<file path="config.mk">
export PLATFORM = ihp-sg13g2
export DESIGN_NAME = fetch_unit_flat
export DESIGN_NICKNAME = d
export VERILOG_FILES = /design/src/rtl/fetch_unit_pkg.sv /design/src/rtl/fetch_unit_if.sv /design/src/rtl/fetch_unit_if_id_reg.sv /design/src/rtl/fetch_unit.sv /design/src/flat_wrapper.sv
export SDC_FILE = /design/constraint.sdc
export NUM_CORES = 1
export LEC_CHECK = 0
export BUFFER_PORTS_ARGS = -buffer_cell sg13g2_buf_2
export CORE_MARGIN = 24
export CORE_UTILIZATION = 30
export CTS_BUF_LIST = sg13g2_buf_4
export DETAILED_ROUTE_END_ITERATION = 16
export GPL_TIMING_DRIVEN = 1
export PLACE_DENSITY = 0.47
export REMOVE_ABC_BUFFERS = 1
export SLEW_MARGIN = 20
export SYNTH_ARGS = -nofsm -noshare
export SYNTH_HDL_FRONTEND = slang
export SYNTH_HIERARCHICAL = 1
export SYNTH_SLANG_ARGS = --single-unit
</file>
<file path="constraint.sdc">
create_clock -name clk -period 2.95 [get_ports clk]
set_input_delay 0.59 -clock clk [delete_from_list [all_inputs] [get_ports clk]]
set_output_delay 0.59 -clock clk [all_outputs]
set_load 0.01 [all_outputs]
</file>
<file path="src/rtl/fetch_unit_pkg.sv">
// Shared definitions for the instruction-fetch stage: defaults, the NOP word,
// FSM state encodings, the IF/ID payload layout and the fetch-fault check.
package fetch_unit_pkg;

  localparam logic [31:0] RESET_PC_DEFAULT = 32'h0000_3000;
  localparam int unsigned IM_AW_DEFAULT    = 10;
  localparam logic [31:0] NOP              = 32'h0000_0000;

  typedef enum logic {
    StRun  = 1'b0,
    StHalt = 1'b1
  } fetchState_e;

  // Everything IF/ID carries besides its valid bit.
  typedef struct packed {
    logic [31:0] instr;
    logic [31:0] pc;
    logic        fault;
  } ifIdPayload_t;

  // Misaligned, below the region base, or at/above base + 4*2^aw.
  // The top bound is formed in 33 bits so a region ending at 2^32 still works.
  function automatic logic fetchFault(input logic [31:0] pc, input logic [31:0] base,
                                      input int unsigned aw);
    logic [32:0] top;
    top = {1'b0, base} + (33'd4 << aw);
    return (pc[1:0] != 2'b00) || (pc < base) || ({1'b0, pc} >= top);
  endfunction

endpackage

</file>
<file path="src/rtl/fetch_unit_if.sv">
// Instruction-memory read port. The fetch unit is the master: it drives the
// byte offset and the combinational memory returns the word in the same cycle.
interface fetch_unit_if;

  logic [31:0] im_addr;
  logic [31:0] im_data;

  modport master (output im_addr, input im_data);
  modport slave  (input im_addr, output im_data);

endinterface

</file>
<file path="src/rtl/fetch_unit_if_id_reg.sv">
// Generic pipeline stage register with valid bit, stall (hold) and bubble
// (clear) controls. Bubble overrides stall so a flush lands even while held.
module if_id_reg #(
  parameter int unsigned Width = 32
) (
  input  logic             clk,
  input  logic             reset,
  input  logic             stall,
  input  logic             bubble,
  input  logic             validIn,
  input  logic [Width-1:0] dataIn,
  output logic             validOut,
  output logic [Width-1:0] dataOut
);

  // Priority: reset > bubble > stall > load.
  always_ff @(posedge clk) begin
    if (reset || bubble) begin
      validOut <= 1'b0;
      dataOut  <= '0;
    end else if (!stall) begin
      validOut <= validIn;
      dataOut  <= dataIn;
    end
  end

endmodule

</file>
<file path="src/rtl/fetch_unit.sv">
// Instruction-fetch stage: owns the PC, drives the instruction memory, detects
// fetch faults, runs the RUN/HALT state machine and feeds the IF/ID register.
module fetch_unit
  import fetch_unit_pkg::*;
#(
  parameter logic [31:0] RESET_PC   = RESET_PC_DEFAULT,
  parameter int unsigned IM_AW      = IM_AW_DEFAULT,
  parameter int unsigned DELAY_SLOT = 1
) (
  input  logic         clk,
  input  logic         reset,
  input  logic         stall,
  input  logic         flush,
  input  logic         redirect_valid,
  input  logic [31:0]  redirect_target,
  fetch_unit_if.master imem,
  output logic [31:0]  pc_out,
  output logic         id_valid,
  output logic [31:0]  id_instr,
  output logic [31:0]  id_pc,
  output logic [31:0]  id_pc8,
  output logic         id_fault,
  output logic [31:0]  fetch_count
);

  logic [31:0]  pcQ;
  logic [31:0]  countQ;
  fetchState_e  stateQ;

  logic         fault;
  logic         bubble;
  logic         loadEntry;
  ifIdPayload_t payloadIn;
  ifIdPayload_t payloadOut;

  // Fault check, bubble decision and the word presented to IF/ID.
  always_comb begin
    fault = fetchFault(pcQ, RESET_PC, IM_AW);
    // Bubble on flush; otherwise only on a non-stalled edge, while halted or
    // when a redirect squashes the word in the shadow of the branch.
    bubble = flush | (~stall & ((stateQ == StHalt) | (redirect_valid & (DELAY_SLOT == 0))));
    loadEntry = ~stall & ~bubble;
    payloadIn.instr = fault ? NOP : imem.im_data;
    payloadIn.pc    = pcQ;
    payloadIn.fault = fault;
  end

  // PC, state and counter. Stall freezes all three; redirect beats sequential.
  // A redirect that coincides with a faulting delay-slot load returns to RUN.
  always_ff @(posedge clk) begin
    if (reset) begin
      pcQ    <= RESET_PC;
      stateQ <= StRun;
      countQ <= 32'd0;
    end else if (!stall) begin
      if (redirect_valid) begin
        pcQ    <= redirect_target;
        stateQ <= StRun;
      end else if (stateQ == StRun) begin
        pcQ <= pcQ + 32'd4;
        if (loadEntry && fault) begin
          stateQ <= StHalt;
        end
      end
      if (loadEntry && !fault) begin
        countQ <= countQ + 32'd1;
      end
    end
  end

  if_id_reg #(
    .Width($bits(ifIdPayload_t))
  ) u_if_id_reg (
    .clk     (clk),
    .reset   (reset),
    .stall   (stall),
    .bubble  (bubble),
    .validIn (1'b1),
    .dataIn  (payloadIn),
    .validOut(id_valid),
    .dataOut (payloadOut)
  );

  // Combinational outputs derived from the PC and the IF/ID contents.
  always_comb begin
    imem.im_addr = pcQ - RESET_PC;
    pc_out       = pcQ;
    id_instr     = payloadOut.instr;
    id_pc        = payloadOut.pc;
    id_fault     = payloadOut.fault;
    id_pc8       = payloadOut.pc + 32'd8;
    fetch_count  = countQ;
  end

endmodule

</file>
<file path="src/flat_wrapper.sv">
// flat-port wrapper written by rule: the top's interface ports become plain ports
module fetch_unit_flat import fetch_unit_pkg::*;
#(
  parameter logic [31:0] RESET_PC   = RESET_PC_DEFAULT,
  parameter int unsigned IM_AW      = IM_AW_DEFAULT,
  parameter int unsigned DELAY_SLOT = 1
)
  (clk, reset, stall, flush, redirect_valid, redirect_target, pc_out, id_valid, id_instr, id_pc, id_pc8, id_fault, fetch_count, imem_im_addr, imem_im_data);
  fetch_unit_if imem_i ();
  input  logic clk;
  input  logic reset;
  input  logic stall;
  input  logic flush;
  input  logic redirect_valid;
  input  logic [31:0] redirect_target;
  output logic [31:0] pc_out;
  output logic id_valid;
  output logic [31:0] id_instr;
  output logic [31:0] id_pc;
  output logic [31:0] id_pc8;
  output logic id_fault;
  output logic [31:0] fetch_count;
  output wire logic [$bits(imem_i.im_addr)-1:0] imem_im_addr;
  input wire logic [$bits(imem_i.im_data)-1:0] imem_im_data;
  assign imem_im_addr = imem_i.im_addr;
  assign imem_i.im_data = imem_im_data;
  fetch_unit #(.RESET_PC(RESET_PC), .IM_AW(IM_AW), .DELAY_SLOT(DELAY_SLOT)) u_core (.clk(clk), .reset(reset), .stall(stall), .flush(flush), .redirect_valid(redirect_valid), .redirect_target(redirect_target), .imem(imem_i), .pc_out(pc_out), .id_valid(id_valid), .id_instr(id_instr), .id_pc(id_pc), .id_pc8(id_pc8), .id_fault(id_fault), .fetch_count(fetch_count));
endmodule
</file>
==> results of run 1 <==
[per-layer routing]
metal / global-route usage (%) / part of all wire, % / vias up
Metal5: 0 / 0 / -
Metal4: 0.174 / 1.9 / 0
Metal3: 12.1 / 44 / 105
Metal2: 18.9 / 54 / 3529
Metal1: - / - / 4180
[stage by stage]
step / cells / power [W]
6_report: 1416 / 0.00403
2_1_floorplan: 1011 / 0.00269
4_1_cts: 1416 / 0.00407
3_5_place_dp: 1364 / 0.00292
5_1_grt: 1416 / 0.00421
3_3_place_gp: 1364 / 0.00292
[kinds of logic (layout without fill, tap and decap cells)]
| family | Yosys count | count (layout) | share of synthesized area [%] |
|---|---|---|---|
| simple gates | 464 | 464 | 28.1 |
| compound gates | 188 | 188 | 13.5 |
| buf+inv | 160 | 435 | 9.31 |
| flops | 131 | 131 | 42.3 |
| xor+xnor | 48 | 48 | 4.59 |
| mux | 18 | 18 | 2.15 |
| other cells | 2 | 132 | 0.0956 |
[critical path: stages (launching register included)]
cell and delay [ns]:
sg13g2_dfrbpq_1 0.26, sg13g2_and4_1 0.27, sg13g2_nand4_1 0.29, sg13g2_nor4_2 0.41
sg13g2_nand3_1 0.20, sg13g2_xnor2_1 0.13, sg13g2_buf_2 0.09
[worst min-delay path by stage]
stage                              startpoint                             end  cells past startpoint
4_1_cts        u_core/u_if_id_reg/dataOut[62]  u_core/u_if_id_reg/dataOut[62]                      2
2_1_floorplan  u_core/u_if_id_reg/dataOut[62]  u_core/u_if_id_reg/dataOut[62]                      2
3_3_place_gp   u_core/u_if_id_reg/dataOut[62]  u_core/u_if_id_reg/dataOut[62]                      2
3_5_place_dp   u_core/u_if_id_reg/dataOut[62]  u_core/u_if_id_reg/dataOut[62]                      2
5_1_grt        u_core/u_if_id_reg/dataOut[64]  u_core/u_if_id_reg/dataOut[64]                      2
6_report       u_core/u_if_id_reg/dataOut[62]  u_core/u_if_id_reg/dataOut[62]                      2
[area by class of cell]
class | instances | area, µm²
tie cells | 132 | 958
repair buffers | 353 | 3040
inverters | 30 | 163
flip-flops and latches | 131 | 6420
clock buffers | 49 | 711
multi-input cells | 718 | 7340
clock inverters | 3 | 16.3
fillers | 3300 | 30600
[state kept, by name, indices dropped and copies added (netlist names)]
signal and flops:
u_core/u_if_id_reg/dataOut 65, u_core/stateQ 1, u_core/u_if_id_reg/validOut 1, u_core/pc_out 32
u_core/fetch_count 32
[cells in the mapped netlist (all sizes together)]
cell type and number:
a21o 11, a21oi 106, a221oi 14, a22oi 7, and2 44, and3 13, and4 10, buf 130
dfrbpq 131, inv 30, mux2 18, nand2 114, nand2b 78, nand3 38, nand3b 1, nand4 32
nor2 47, nor2b 16, nor3 31, nor4 21, o21ai 50, or2 8, or3 9, or4 2
tiehi 2, xnor2 37, xor2 11
[power breakdown]
group / total [W] / switching, W / internal, W
Clock: 0.00114 / 0.000533 / 0.000609
Combinational: 0.000408 / 0.000248 / 0.000160
Sequential: 0.00248 / 0.0000402 / 0.00244
==> reports/summary.md, run 1 <==
* 0.634 ns — worst slew pin tran
* 74500 µm² — Total Die Area
* 23900 µm — Metal2 layer wirelength in the final routing
* 2.36 ns — data required time of the critical path
* sg13g2_dfrbpq_1 42%, sg13g2_nand2_1 5.4%, sg13g2_nand2b_1 4.7% — dominant cells by area after synthesis
* 0 — gr ovfl total
* 266 x sg13g2_buf_2, 132 x sg13g2_tiehi, 131 x sg13g2_dfrbpq_1 — commonest cells after routing, fill and taps aside
* 273 µm — Die W
* 0 — post-CTS sizing
* sg13g2_dfrbpq_1 — library cell occupying the most area in the post-synthesis netlist
* 49300 µm² — Std-Cell Core Area
* 17900 µm² — instance area at placement
* flop — Worst setup SP type
* finished, violations left — result of the run
* 7 — largest driver fanout on the critical path
* 35800 µm — Detailed Place HPWL
* 262 — PortBufs
* 0.306 ns — worst path setup slack after routing
* 131 — Synth Register Bits
* 15200 µm² — Netlist Area Pre-Place
* 31.2 µm — wire per inst
* 0 — # setup viols final
* u_core/u_if_id_reg/dataOut[4] — crit path launch
* u_core/u_if_id_reg/dataOut[61] — capturing point of the worst reg2reg path
* 8 — worst-case reg-to-reg path depth
* 42.3% — proportion of netlist area held by the largest area contributor
* 15.0 µm² — syn avg cell area
* 830 µm — Metal4 wire length
* 62800 µm — wire length of the first global-routing pass
* 18700 µm² — final cell area excluding filler cells
* 5 — H-tree levels
* output port — nature of the critical path endpoint
* 463 — initial drt markers
* 58 — Core Rows
* 0 ns — setup TNS after final layout
* 30.8% — initial cell density of the core
* 3160 µV — Worst IR Drop VDD
* 3 — CTS max path bufs
* no — unrepaired setup endpoints after global routing
* 0.95 ns — reg-to-reg slack, setup
* max-fanout violations — failing checks
* 1484 — # nets final
* 0 — final routed DRC violation total
* id_pc8[31] — end point of the critical path
* 273 µm — die span in y
* 5.52 — number of vias per cell after detailed routing
* 4 — first-pass iteration count of the detailed router
* 1960 nW — Pleak
* 0.0145 ns — worst clock skew
* 0 — num tapcells
* 37.9% — Post-Route Utilization
* 0.541 — global placement routability congestion
* 89.6% — part of the cycle the worst path needs
* flop to flop — type of the worst min-delay path
* 7.63% — total track usage
* done — TritonCTS clock tree
* 7990 — via count of the first global-routing pass
* 131 — total number of clock tree sinks
* 0 — hold-fix buffers at CTS
* 0 — number of max-cap violations
* 0.300 ns — Worst Hold Margin
* 49 — total clock buffers created by CTS
* 0 — residual antenna-violating net count after detailed routing
* 0 — number of buffers added for setup after CTS
* sg13g2_buf_4 — Root Buffer
* 74.7% — Max transition margin
* 1011 — synthesized instance count
* 44200 µm — total wirelength of the detailed-routed design
* 0.40 ns — Worst-Skew Late Latency
* 216 nW/µm² — PD cells
* 17 — largest net degree at the start of global routing
* 5 — Syn. warnings
* 0 — number of hold-slack violations in the final timing report
* 19500 µm — routed wl Metal3
* 0.624 ns — Placement Setup Slack
* 0 — count of inserted antenna diode cells
* u_core/pc_out[19] — origin of the critical flop-to-flop path
* 22.8% — layout overhead on the synthesized area
* 42.3% — post-synthesis sequential area ratio
* 0.04 ns — clk slew on worst S/H paths
* 0.378 GHz — max frequency
* 0 — Slew Limit Fails
* 26.0% — share of final-layout standard cells stronger than drive strength 1
* 1 — number of max-fanout violations in the final report
* sg13g2_buf_2 — commonest non-fill, non-tap cell in the layout
* 2.05 ns — signal arrival time at the worst endpoint
* 2.64 ns — final period demand of the worst path
* 37 — synth unique cells
* 0 — antenna violations before repair
* 263 — number of top-level pins
* 7814 — overall via count from detail_route
* flop to output port — type of the setup path with the least slack
(Power assumes the default switching activity.)
==> run 2, diff against run 1 <==
--- a/config.mk
+++ b/config.mk
@@ -11,7 +11,7 @@
 export CTS_BUF_LIST = sg13g2_buf_4
 export DETAILED_ROUTE_END_ITERATION = 16
 export GPL_TIMING_DRIVEN = 1
-export PLACE_DENSITY = 0.47
+export PLACE_DENSITY = 0.51
 export REMOVE_ABC_BUFFERS = 1
 export SLEW_MARGIN = 20
 export SYNTH_ARGS = -nofsm -noshare
==> reports/summary.md, run 2 (synthesized netlist as in run 1, its figures left out) <==
* flop to output port — type of the setup path with the least slack, unchanged
* 263 x sg13g2_buf_2, 132 x sg13g2_tiehi, 131 x sg13g2_dfrbpq_1 — commonest cells after routing, fill and taps aside, was 266 x sg13g2_buf_2, 132 x sg13g2_tiehi, 131 x sg13g2_dfrbpq_1
* max-fanout violations — failing checks, unchanged
* 4 — first-pass iteration count of the detailed router, unchanged
* 262 — PortBufs, unchanged
* 263 — number of top-level pins, unchanged
* sg13g2_buf_2 — commonest non-fill, non-tap cell in the layout, unchanged
* 0.39 ns — Worst-Skew Late Latency, was 0.40 ns
* 22.9% — layout overhead on the synthesized area, was 22.8%
* 7.62% — total track usage, was 7.63%
* 1487 — # nets final, was 1484
* 0 ns — setup TNS after final layout, unchanged
* 8117 — via count of the first global-routing pass, was 7990
* flop — Worst setup SP type, unchanged
* 0.381 GHz — max frequency, was 0.378 GHz
* 1 — number of max-fanout violations in the final report, unchanged
* 0 — residual antenna-violating net count after detailed routing, unchanged
* 6420 µm² — Reg area, unchanged
* 5220 µV — Worst IR Drop VDD, was 3160 µV
* 131 — total number of clock tree sinks, unchanged
* 35700 µm — Detailed Place HPWL, was 35800 µm
* 49300 µm² — Std-Cell Core Area, unchanged
* 0 — number of hold-slack violations in the final timing report, unchanged
* 0 — Slew Limit Fails, unchanged
* 89.0% — part of the cycle the worst path needs, was 89.6%
* 7340 µm² — multi-input logic area, unchanged
* 0.39 ns — peak per-stage delay on the critical path, was 0.41 ns
* 31.1 µm — wire per inst, was 31.2 µm
* 5.63 — number of vias per cell after detailed routing, was 5.52
* finished, violations left — result of the run, unchanged
* 0.304 ns — Worst Hold Margin, was 0.300 ns
* u_core/u_if_id_reg/dataOut[53] — capturing point of the worst reg2reg path, was u_core/u_if_id_reg/dataOut[61]
* 9 — worst-case reg-to-reg path depth, was 8
* 0 — final routed DRC violation total, unchanged
* 17900 µm² — instance area at placement, about the same
* 62900 µm — wire length of the first global-routing pass, was 62800 µm
* 30.8% — initial cell density of the core, unchanged
* u_core/u_if_id_reg/dataOut[62] — endpoint of the worst hold-timing path, unchanged
* 0.00401 W — Total Power, was 0.00403 W
* 1950 nW — Pleak, was 1960 nW
* 0 — gr ovfl total, unchanged
* 3 — CTS max path bufs, unchanged
* 18700 µm² — final cell area excluding filler cells, about the same
* 65 — flip-flop count of the largest register, all copies and words added, unchanged
* 0.0127 ns — worst clock skew, was 0.0145 ns
* 44100 µm — total wirelength of the detailed-routed design, was 44200 µm
* sg13g2_nor4_2 — Critical Path Slowest Stage Cell, unchanged
* 273 µm — Die W, unchanged
* 0 — antenna violations before repair, unchanged
* u_core/u_if_id_reg/dataOut[62] — Min-Delay Startpoint, unchanged
* 81.5% — Max transition margin, was 74.7%
* 7 — largest driver fanout on the critical path, unchanged
* 273 µm — die span in y, unchanged
* and4_1, nand4_1, nor4_2, nand3_1, xnor2_1, buf_2 — Cell Chain, Critical Path, unchanged
* 0.04 ns — clk slew on worst S/H paths, about the same
* 0.465 ns — worst slew pin tran, was 0.634 ns
* 2.36 ns — data required time of the critical path, about the same
* done — TritonCTS clock tree, unchanged
* 0 — num tapcells, unchanged
* 0 — number of buffers added for setup after CTS, unchanged
* 0 — # setup viols final, unchanged
* no — unrepaired setup endpoints after global routing, unchanged
* 7986 — overall via count from detail_route, was 7814
* 2.62 ns — final period demand of the worst path, was 2.64 ns
* 2.03 ns — signal arrival time at the worst endpoint, was 2.05 ns
* 2 — Cells on Worst Hold Path, unchanged
* 17 — largest net degree at the start of global routing, unchanged
* 74500 µm² — Total Die Area, unchanged
* 3332 — number of filler instances in the final layout, was 3300
* 0 — hold-fix buffers at CTS, unchanged
* 0.535 — global placement routability congestion, was 0.541
* 58 — Core Rows, unchanged
* 215 nW/µm² — PD cells, was 216 nW/µm²
* flop to flop — type of the worst min-delay path, unchanged
* u_core/u_if_id_reg/dataOut — Biggest register, unchanged
* 0.87 ns — reg-to-reg slack, setup, was 0.95 ns
* u_core/pc_out[20] — origin of the critical flop-to-flop path, was u_core/pc_out[19]
* sg13g2_buf_4 — Root Buffer, unchanged
* 0 — post-CTS sizing, unchanged
* 0 — number of max-cap violations, unchanged
* output port — nature of the critical path endpoint, unchanged
* 411 — initial drt markers, was 463
* 25.7% — share of final-layout standard cells stronger than drive strength 1, was 26.0%
* 0 — count of inserted antenna diode cells, unchanged
* 5 — H-tree levels, unchanged
* 49 — total clock buffers created by CTS, unchanged
run 2: changes by cell type in the layout (fill, tap and decap cells not counted), sizes merged:
cell	delta
buf	+3
run 2: power breakdown:
group          internal [W]  switching [W]  total [W]
combinational      0.000160       0.000247   0.000407
clock              0.000609       0.000517    0.00113
sequential          0.00244      0.0000390    0.00248
total               0.00321       0.000802    0.00401
run 2: metal layers:
metal	GRT usage (%)	up-vias	routed length [µm]
Metal5	0	-	0
Metal3	11.9	118	19300
Metal4	0.0814	0	970
Metal1	-	4176	-
Metal2	19.2	3692	23800
run 2: metrics by stage:
| step | util [%] | std cells | setup WS (ns) |
|---|---|---|---|
| after floorplan | - | 1011 | 0.860 |
| after detailed placement | 36.4 | 1367 | 0.673 |
| after global placement | 36.4 | 1367 | 0.708 |
| after global routing | 37.9 | 1419 | 0.0234 |
| after CTS | 37.9 | 1419 | 0.236 |
| final | 37.9 | 1419 | 0.325 |
run 2: final cells by class:
cell class | instances | share of cell area, %
tie cells | 132 | 5.13
clock buffers | 49 | 3.81
repair buffers | 356 | 16.4
flip-flops and latches | 131 | 34.4
multi-input cells | 718 | 39.3
inverters | 30 | 0.875
clock inverters | 3 | 0.0875
run 2: worst max path at each step:
stage               depth (start not counted)                             to                     startpoint
detailed placement                          6                     id_pc8[31]  u_core/u_if_id_reg/dataOut[4]
global route                                6                     id_pc8[31]  u_core/u_if_id_reg/dataOut[4]
CTS                                         6                     id_pc8[31]  u_core/u_if_id_reg/dataOut[5]
floorplan                                   4  u_core/u_if_id_reg/dataOut[0]                          stall
global placement                            6                     id_pc8[31]  u_core/u_if_id_reg/dataOut[4]
finish                                      6                     id_pc8[31]  u_core/u_if_id_reg/dataOut[5]
run 2: critical path: cells and delay by family (launching register included):
family	cells	cell delay [ns]
AND/OR/NAND/NOR	4	1.16
flip-flops	1	0.24
XOR/XNOR	1	0.14
buffers and inverters	1	0.11
==> run 3, diff against run 2 <==
--- a/config.mk
+++ b/config.mk
@@ -5,13 +5,14 @@
 export SDC_FILE = /design/constraint.sdc
 export NUM_CORES = 1
 export LEC_CHECK = 0
+export ABC_AREA = 1
 export BUFFER_PORTS_ARGS = -buffer_cell sg13g2_buf_2
 export CORE_MARGIN = 24
 export CORE_UTILIZATION = 30
 export CTS_BUF_LIST = sg13g2_buf_4
 export DETAILED_ROUTE_END_ITERATION = 16
 export GPL_TIMING_DRIVEN = 1
-export PLACE_DENSITY = 0.51
+export PLACE_DENSITY = 0.53
 export REMOVE_ABC_BUFFERS = 1
 export SLEW_MARGIN = 20
 export SYNTH_ARGS = -nofsm -noshare
==> constraint.sdc (replaced) <==
create_clock -name clk -period 2.3 [get_ports clk]
set_input_delay 0.46 -clock clk [delete_from_list [all_inputs] [get_ports clk]]
set_output_delay 0.46 -clock clk [all_outputs]
set_load 0.01 [all_outputs]
==> reports/summary.md, run 3 <==
* 262 — PortBufs, unchanged
* 0 — hold-fix buffers at CTS, unchanged
* 10500 µV — Worst IR Drop VDD, was 5220 µV
* 0.39 ns — Worst-Skew Late Latency, about the same
* 12.9 µm² — syn avg cell area, was 15.0 µm²
* 23.0% — share of final-layout standard cells stronger than drive strength 1, was 25.7%
* 0 — antenna violations before repair, unchanged
* 19 — worst-case reg-to-reg path depth, was 9
* 12 — # setup viols final, was 0
* 1.84 ns — data required time of the critical path, was 2.36 ns
* 8098 — overall via count from detail_route, was 7986
* 42.9% — proportion of netlist area held by the largest area contributor, was 42.3%
* 48900 µm² — Std-Cell Core Area, was 49300 µm²
* sg13g2_buf_4 — Root Buffer, unchanged
* 263 — number of top-level pins, unchanged
* 287 x sg13g2_nand2_1, 211 x sg13g2_inv_1, 131 x sg13g2_dfrbpq_1 — synth cell count leaders, was 131 x sg13g2_dfrbpq_1, 113 x sg13g2_nand2_1, 91 x sg13g2_buf_1
* -0.443 ns — worst path setup slack after routing, was 0.325 ns
* 276 nW/µm² — PD cells, was 215 nW/µm²
* max-fanout violations, negative setup slack — failing checks, was max-fanout violations
* 277 x sg13g2_buf_2, 276 x sg13g2_nand2_1, 211 x sg13g2_inv_1 — commonest cells after routing, fill and taps aside, was 263 x sg13g2_buf_2, 132 x sg13g2_tiehi, 131 x sg13g2_dfrbpq_1
* 15000 µm² — Netlist Area Pre-Place, was 15200 µm²
* 0.00110 W — net switching power figure, was 0.000802 W
* 2.28 ns — signal arrival time at the worst endpoint, was 2.03 ns
* id_pc8[29] — end point of the critical path, was id_pc8[31]
* 0 — num tapcells, unchanged
* 0.00426 W — internal power contribution, was 0.00321 W
* u_core/pc_out[19] — origin of the critical flop-to-flop path, was u_core/pc_out[20]
* 33000 µm — Detailed Place HPWL, was 35700 µm
* 58 — Core Rows, unchanged
* sg13g2_buf_2 — commonest non-fill, non-tap cell in the layout, unchanged
* 42.9% — post-synthesis sequential area ratio, was 42.3%
* 119% — part of the cycle the worst path needs
* 73700 µm² — Total Die Area, was 74500 µm²
* 4 — largest driver fanout on the critical path, was 7
* 5 — H-tree levels, unchanged
* sg13g2_dfrbpq_1 — most common flop cell mapped by yosys, unchanged
* 5 — Syn. warnings, unchanged
* yes — unrepaired setup endpoints after global routing, was no
* 354 — initial drt markers, was 411
* sg13g2_dfrbpq_1 43%, sg13g2_nand2_1 14%, sg13g2_inv_1 7.7% — dominant cells by area after synthesis, was sg13g2_dfrbpq_1 42%, sg13g2_nand2_1 5.4%, sg13g2_nand2b_1 4.7%
* 0.04 ns — clk slew on worst S/H paths, about the same
* 2.74 ns — final period demand of the worst path
* output port — nature of the critical path endpoint, unchanged
* 88.2% — Max transition margin, was 81.5%
* input port to flop — type of the worst min-delay path, was flop to flop
* 27.0% — proportion of power drawn by the clock network, was 28.1%
* 0.365 GHz — max frequency
* 0.0104 ns — worst clock skew, was 0.0127 ns
* 4 — first-pass iteration count of the detailed router, unchanged
* 58700 µm — wire length of the first global-routing pass, was 62900 µm
* 30 — synth unique cells, was 37
* 19400 µm — routed wl Metal3, was 19300 µm
* 0 — number of hold-slack violations in the final timing report, unchanged
* 1165 — synthesized instance count, was 1011
* done — TritonCTS clock tree, unchanged
* 271 µm — Die W, was 273 µm
* 49 — total clock buffers created by CTS, unchanged
* 65 — flip-flop count of the largest register, all copies and words added, unchanged
* 7.13% — total track usage, was 7.62%
* 0 — count of inserted antenna diode cells, unchanged
* 17 — largest net degree at the start of global routing, unchanged
* 4.87 — number of vias per cell after detailed routing, was 5.63
* 0.297 ns — worst slew pin tran, was 0.465 ns
* 1732 — # nets final, was 1487
* -3.64 ns — setup TNS after final layout, was 0 ns
* 40600 µm — total wirelength of the detailed-routed design, was 44100 µm
* 131 — Synth Register Bits, unchanged
* 0.00536 W — Total Power, was 0.00401 W
* 24.4 µm — wire per inst, was 31.1 µm
* 0 — Slew Limit Fails, unchanged
* 0 — residual antenna-violating net count after detailed routing, unchanged
* 8198 — via count of the first global-routing pass, was 8117
* 528 µm — Metal4 wire length, was 970 µm
* 30.6% — initial cell density of the core, was 30.8%
* 20700 µm — Metal2 layer wirelength in the final routing, was 23800 µm
* 13.0% — Comb pwr share, was 10.1%
* sg13g2_dfrbpq_1 — library cell occupying the most area in the post-synthesis netlist, unchanged
* 0 — gr ovfl total, unchanged
* 1 — number of max-fanout violations in the final report, unchanged
* 131 — total number of clock tree sinks, unchanged
* flop to output port — type of the setup path with the least slack, unchanged
* u_core/u_if_id_reg/dataOut[5] — crit path launch, unchanged
* 20.6% — proportion of total power due to net switching, was 20.0%
* 0 — final routed DRC violation total, unchanged
* 3 — CTS max path bufs, unchanged
* 271 µm — die span in y, was 273 µm
* 0.21 ns — reg-to-reg slack, setup, was 0.87 ns
* 3300 — number of filler instances in the final layout, was 3332
* flop — Worst setup SP type, unchanged
* sg13g2_nand2_1 — most frequently used cell type in the post-synthesis netlist, was sg13g2_dfrbpq_1
* 0 — number of max-cap violations, unchanged
* 1890 nW — Pleak, was 1950 nW
* u_core/u_if_id_reg/dataOut — Biggest register, unchanged
* 60.0% — fraction of power consumed by sequential logic, was 61.8%
* finished, violations left — result of the run, unchanged
* 0.597 — global placement routability congestion, was 0.535
* u_core/fetch_count[31] — capturing point of the worst reg2reg path, was u_core/u_if_id_reg/dataOut[53]
* 30.0% — layout overhead on the synthesized area, was 22.9%
-- run 3: cell families (layout without fill, tap and decap cells) --
logic type	Yosys count	in the layout	share of synthesized area, %
compound gates	126	126	8.23
xor+xnor	55	55	5.33
buf+inv	312	681	14.2
flops	131	131	42.9
other cells	2	132	0.0969
simple gates	539	539	29.3
-- run 3: power groups by stage --
stage	combinational [W]	clock, W	sequential, W
floorplan	0.000308	0	0.00328
global placement	0.000687	0	0.00325
detailed placement	0.000689	0	0.00325
CTS	0.000711	0.00149	0.00321
global route	0.000783	0.00160	0.00322
finish	0.000698	0.00145	0.00322
-- run 3: layout make-up --
class                           count  area (µm²)  share of cell area [%]
Clock buffer                       49         711                    3.66
Clock inverter                      3        16.3                  0.0839
Inverter                          212        1160                    5.97
Multi-Input combinational cell    720        6570                    33.8
Sequential cell                   131        6420                    33.0
Tie cell                          132         958                    4.92
Timing Repair Buffer              417        3630                    18.6
-- run 3: repair_timing --
action | CTS | global route
endpoints found under the hold margin | 0 | 0
endpoints found under the setup margin | 18 | 41
pin swaps | 6 | 15
setup buffers | 32 | 12
resized for setup | 24 | 35
-- run 3: layer usage --
metal / part of all wire (%) / GRT usage [%] / up-vias
Metal1: - / - / 4445
Metal4: 1.3 / 0.135 / 2
Metal5: 0.0049 / 0 / -
Metal2: 51 / 16.6 / 3588
Metal3: 48 / 12.2 / 63
-- run 3: through the flow --
step	cells	cell area [µm²]	util, %	worst slack, ns	hold WS, ns
final	1664	19500	39.8	-0.443	0.250
after detailed placement	1592	18300	37.5	-0.0945	0.285
after floorplan	1195	15000	-	-0.376	0.285
after global routing	1664	19500	39.8	-0.744	0.199
after CTS	1672	19400	39.6	-0.494	0.222
after global placement	1592	18300	37.5	-0.0466	0.277
-- run 3: worst max-delay path: stages (launching register included) --
cell             delay (ns)
sg13g2_dfrbpq_1        0.19
sg13g2_nand2_2         0.06
sg13g2_nor3_2          0.09
sg13g2_nand4_1         0.10
sg13g2_buf_2           0.11
sg13g2_nor3_2          0.08
sg13g2_nand4_1         0.10
sg13g2_buf_2           0.11
sg13g2_nor3_2          0.09
sg13g2_nand4_1         0.12
sg13g2_buf_4           0.11
sg13g2_nor3_2          0.09
sg13g2_nand4_1         0.10
sg13g2_buf_2           0.11
sg13g2_nor3_2          0.13
sg13g2_buf_1           0.11
sg13g2_xor2_1          0.10
sg13g2_buf_2           0.10
-- run 3: worst min-delay path by stage --
stage	cells after the start	to	slack (ns)	start
after detailed placement	1	u_core/fetch_count[31]	0.29	u_core/fetch_count[31]
after global routing	3	u_core/pc_out[1]	0.20	redirect_target[1]
after floorplan	2	u_core/stateQ	0.29	u_core/stateQ
final	3	u_core/pc_out[1]	0.25	redirect_target[1]
after CTS	3	u_core/pc_out[1]	0.22	redirect_target[1]
after global placement	1	u_core/fetch_count[31]	0.28	u_core/fetch_count[31]
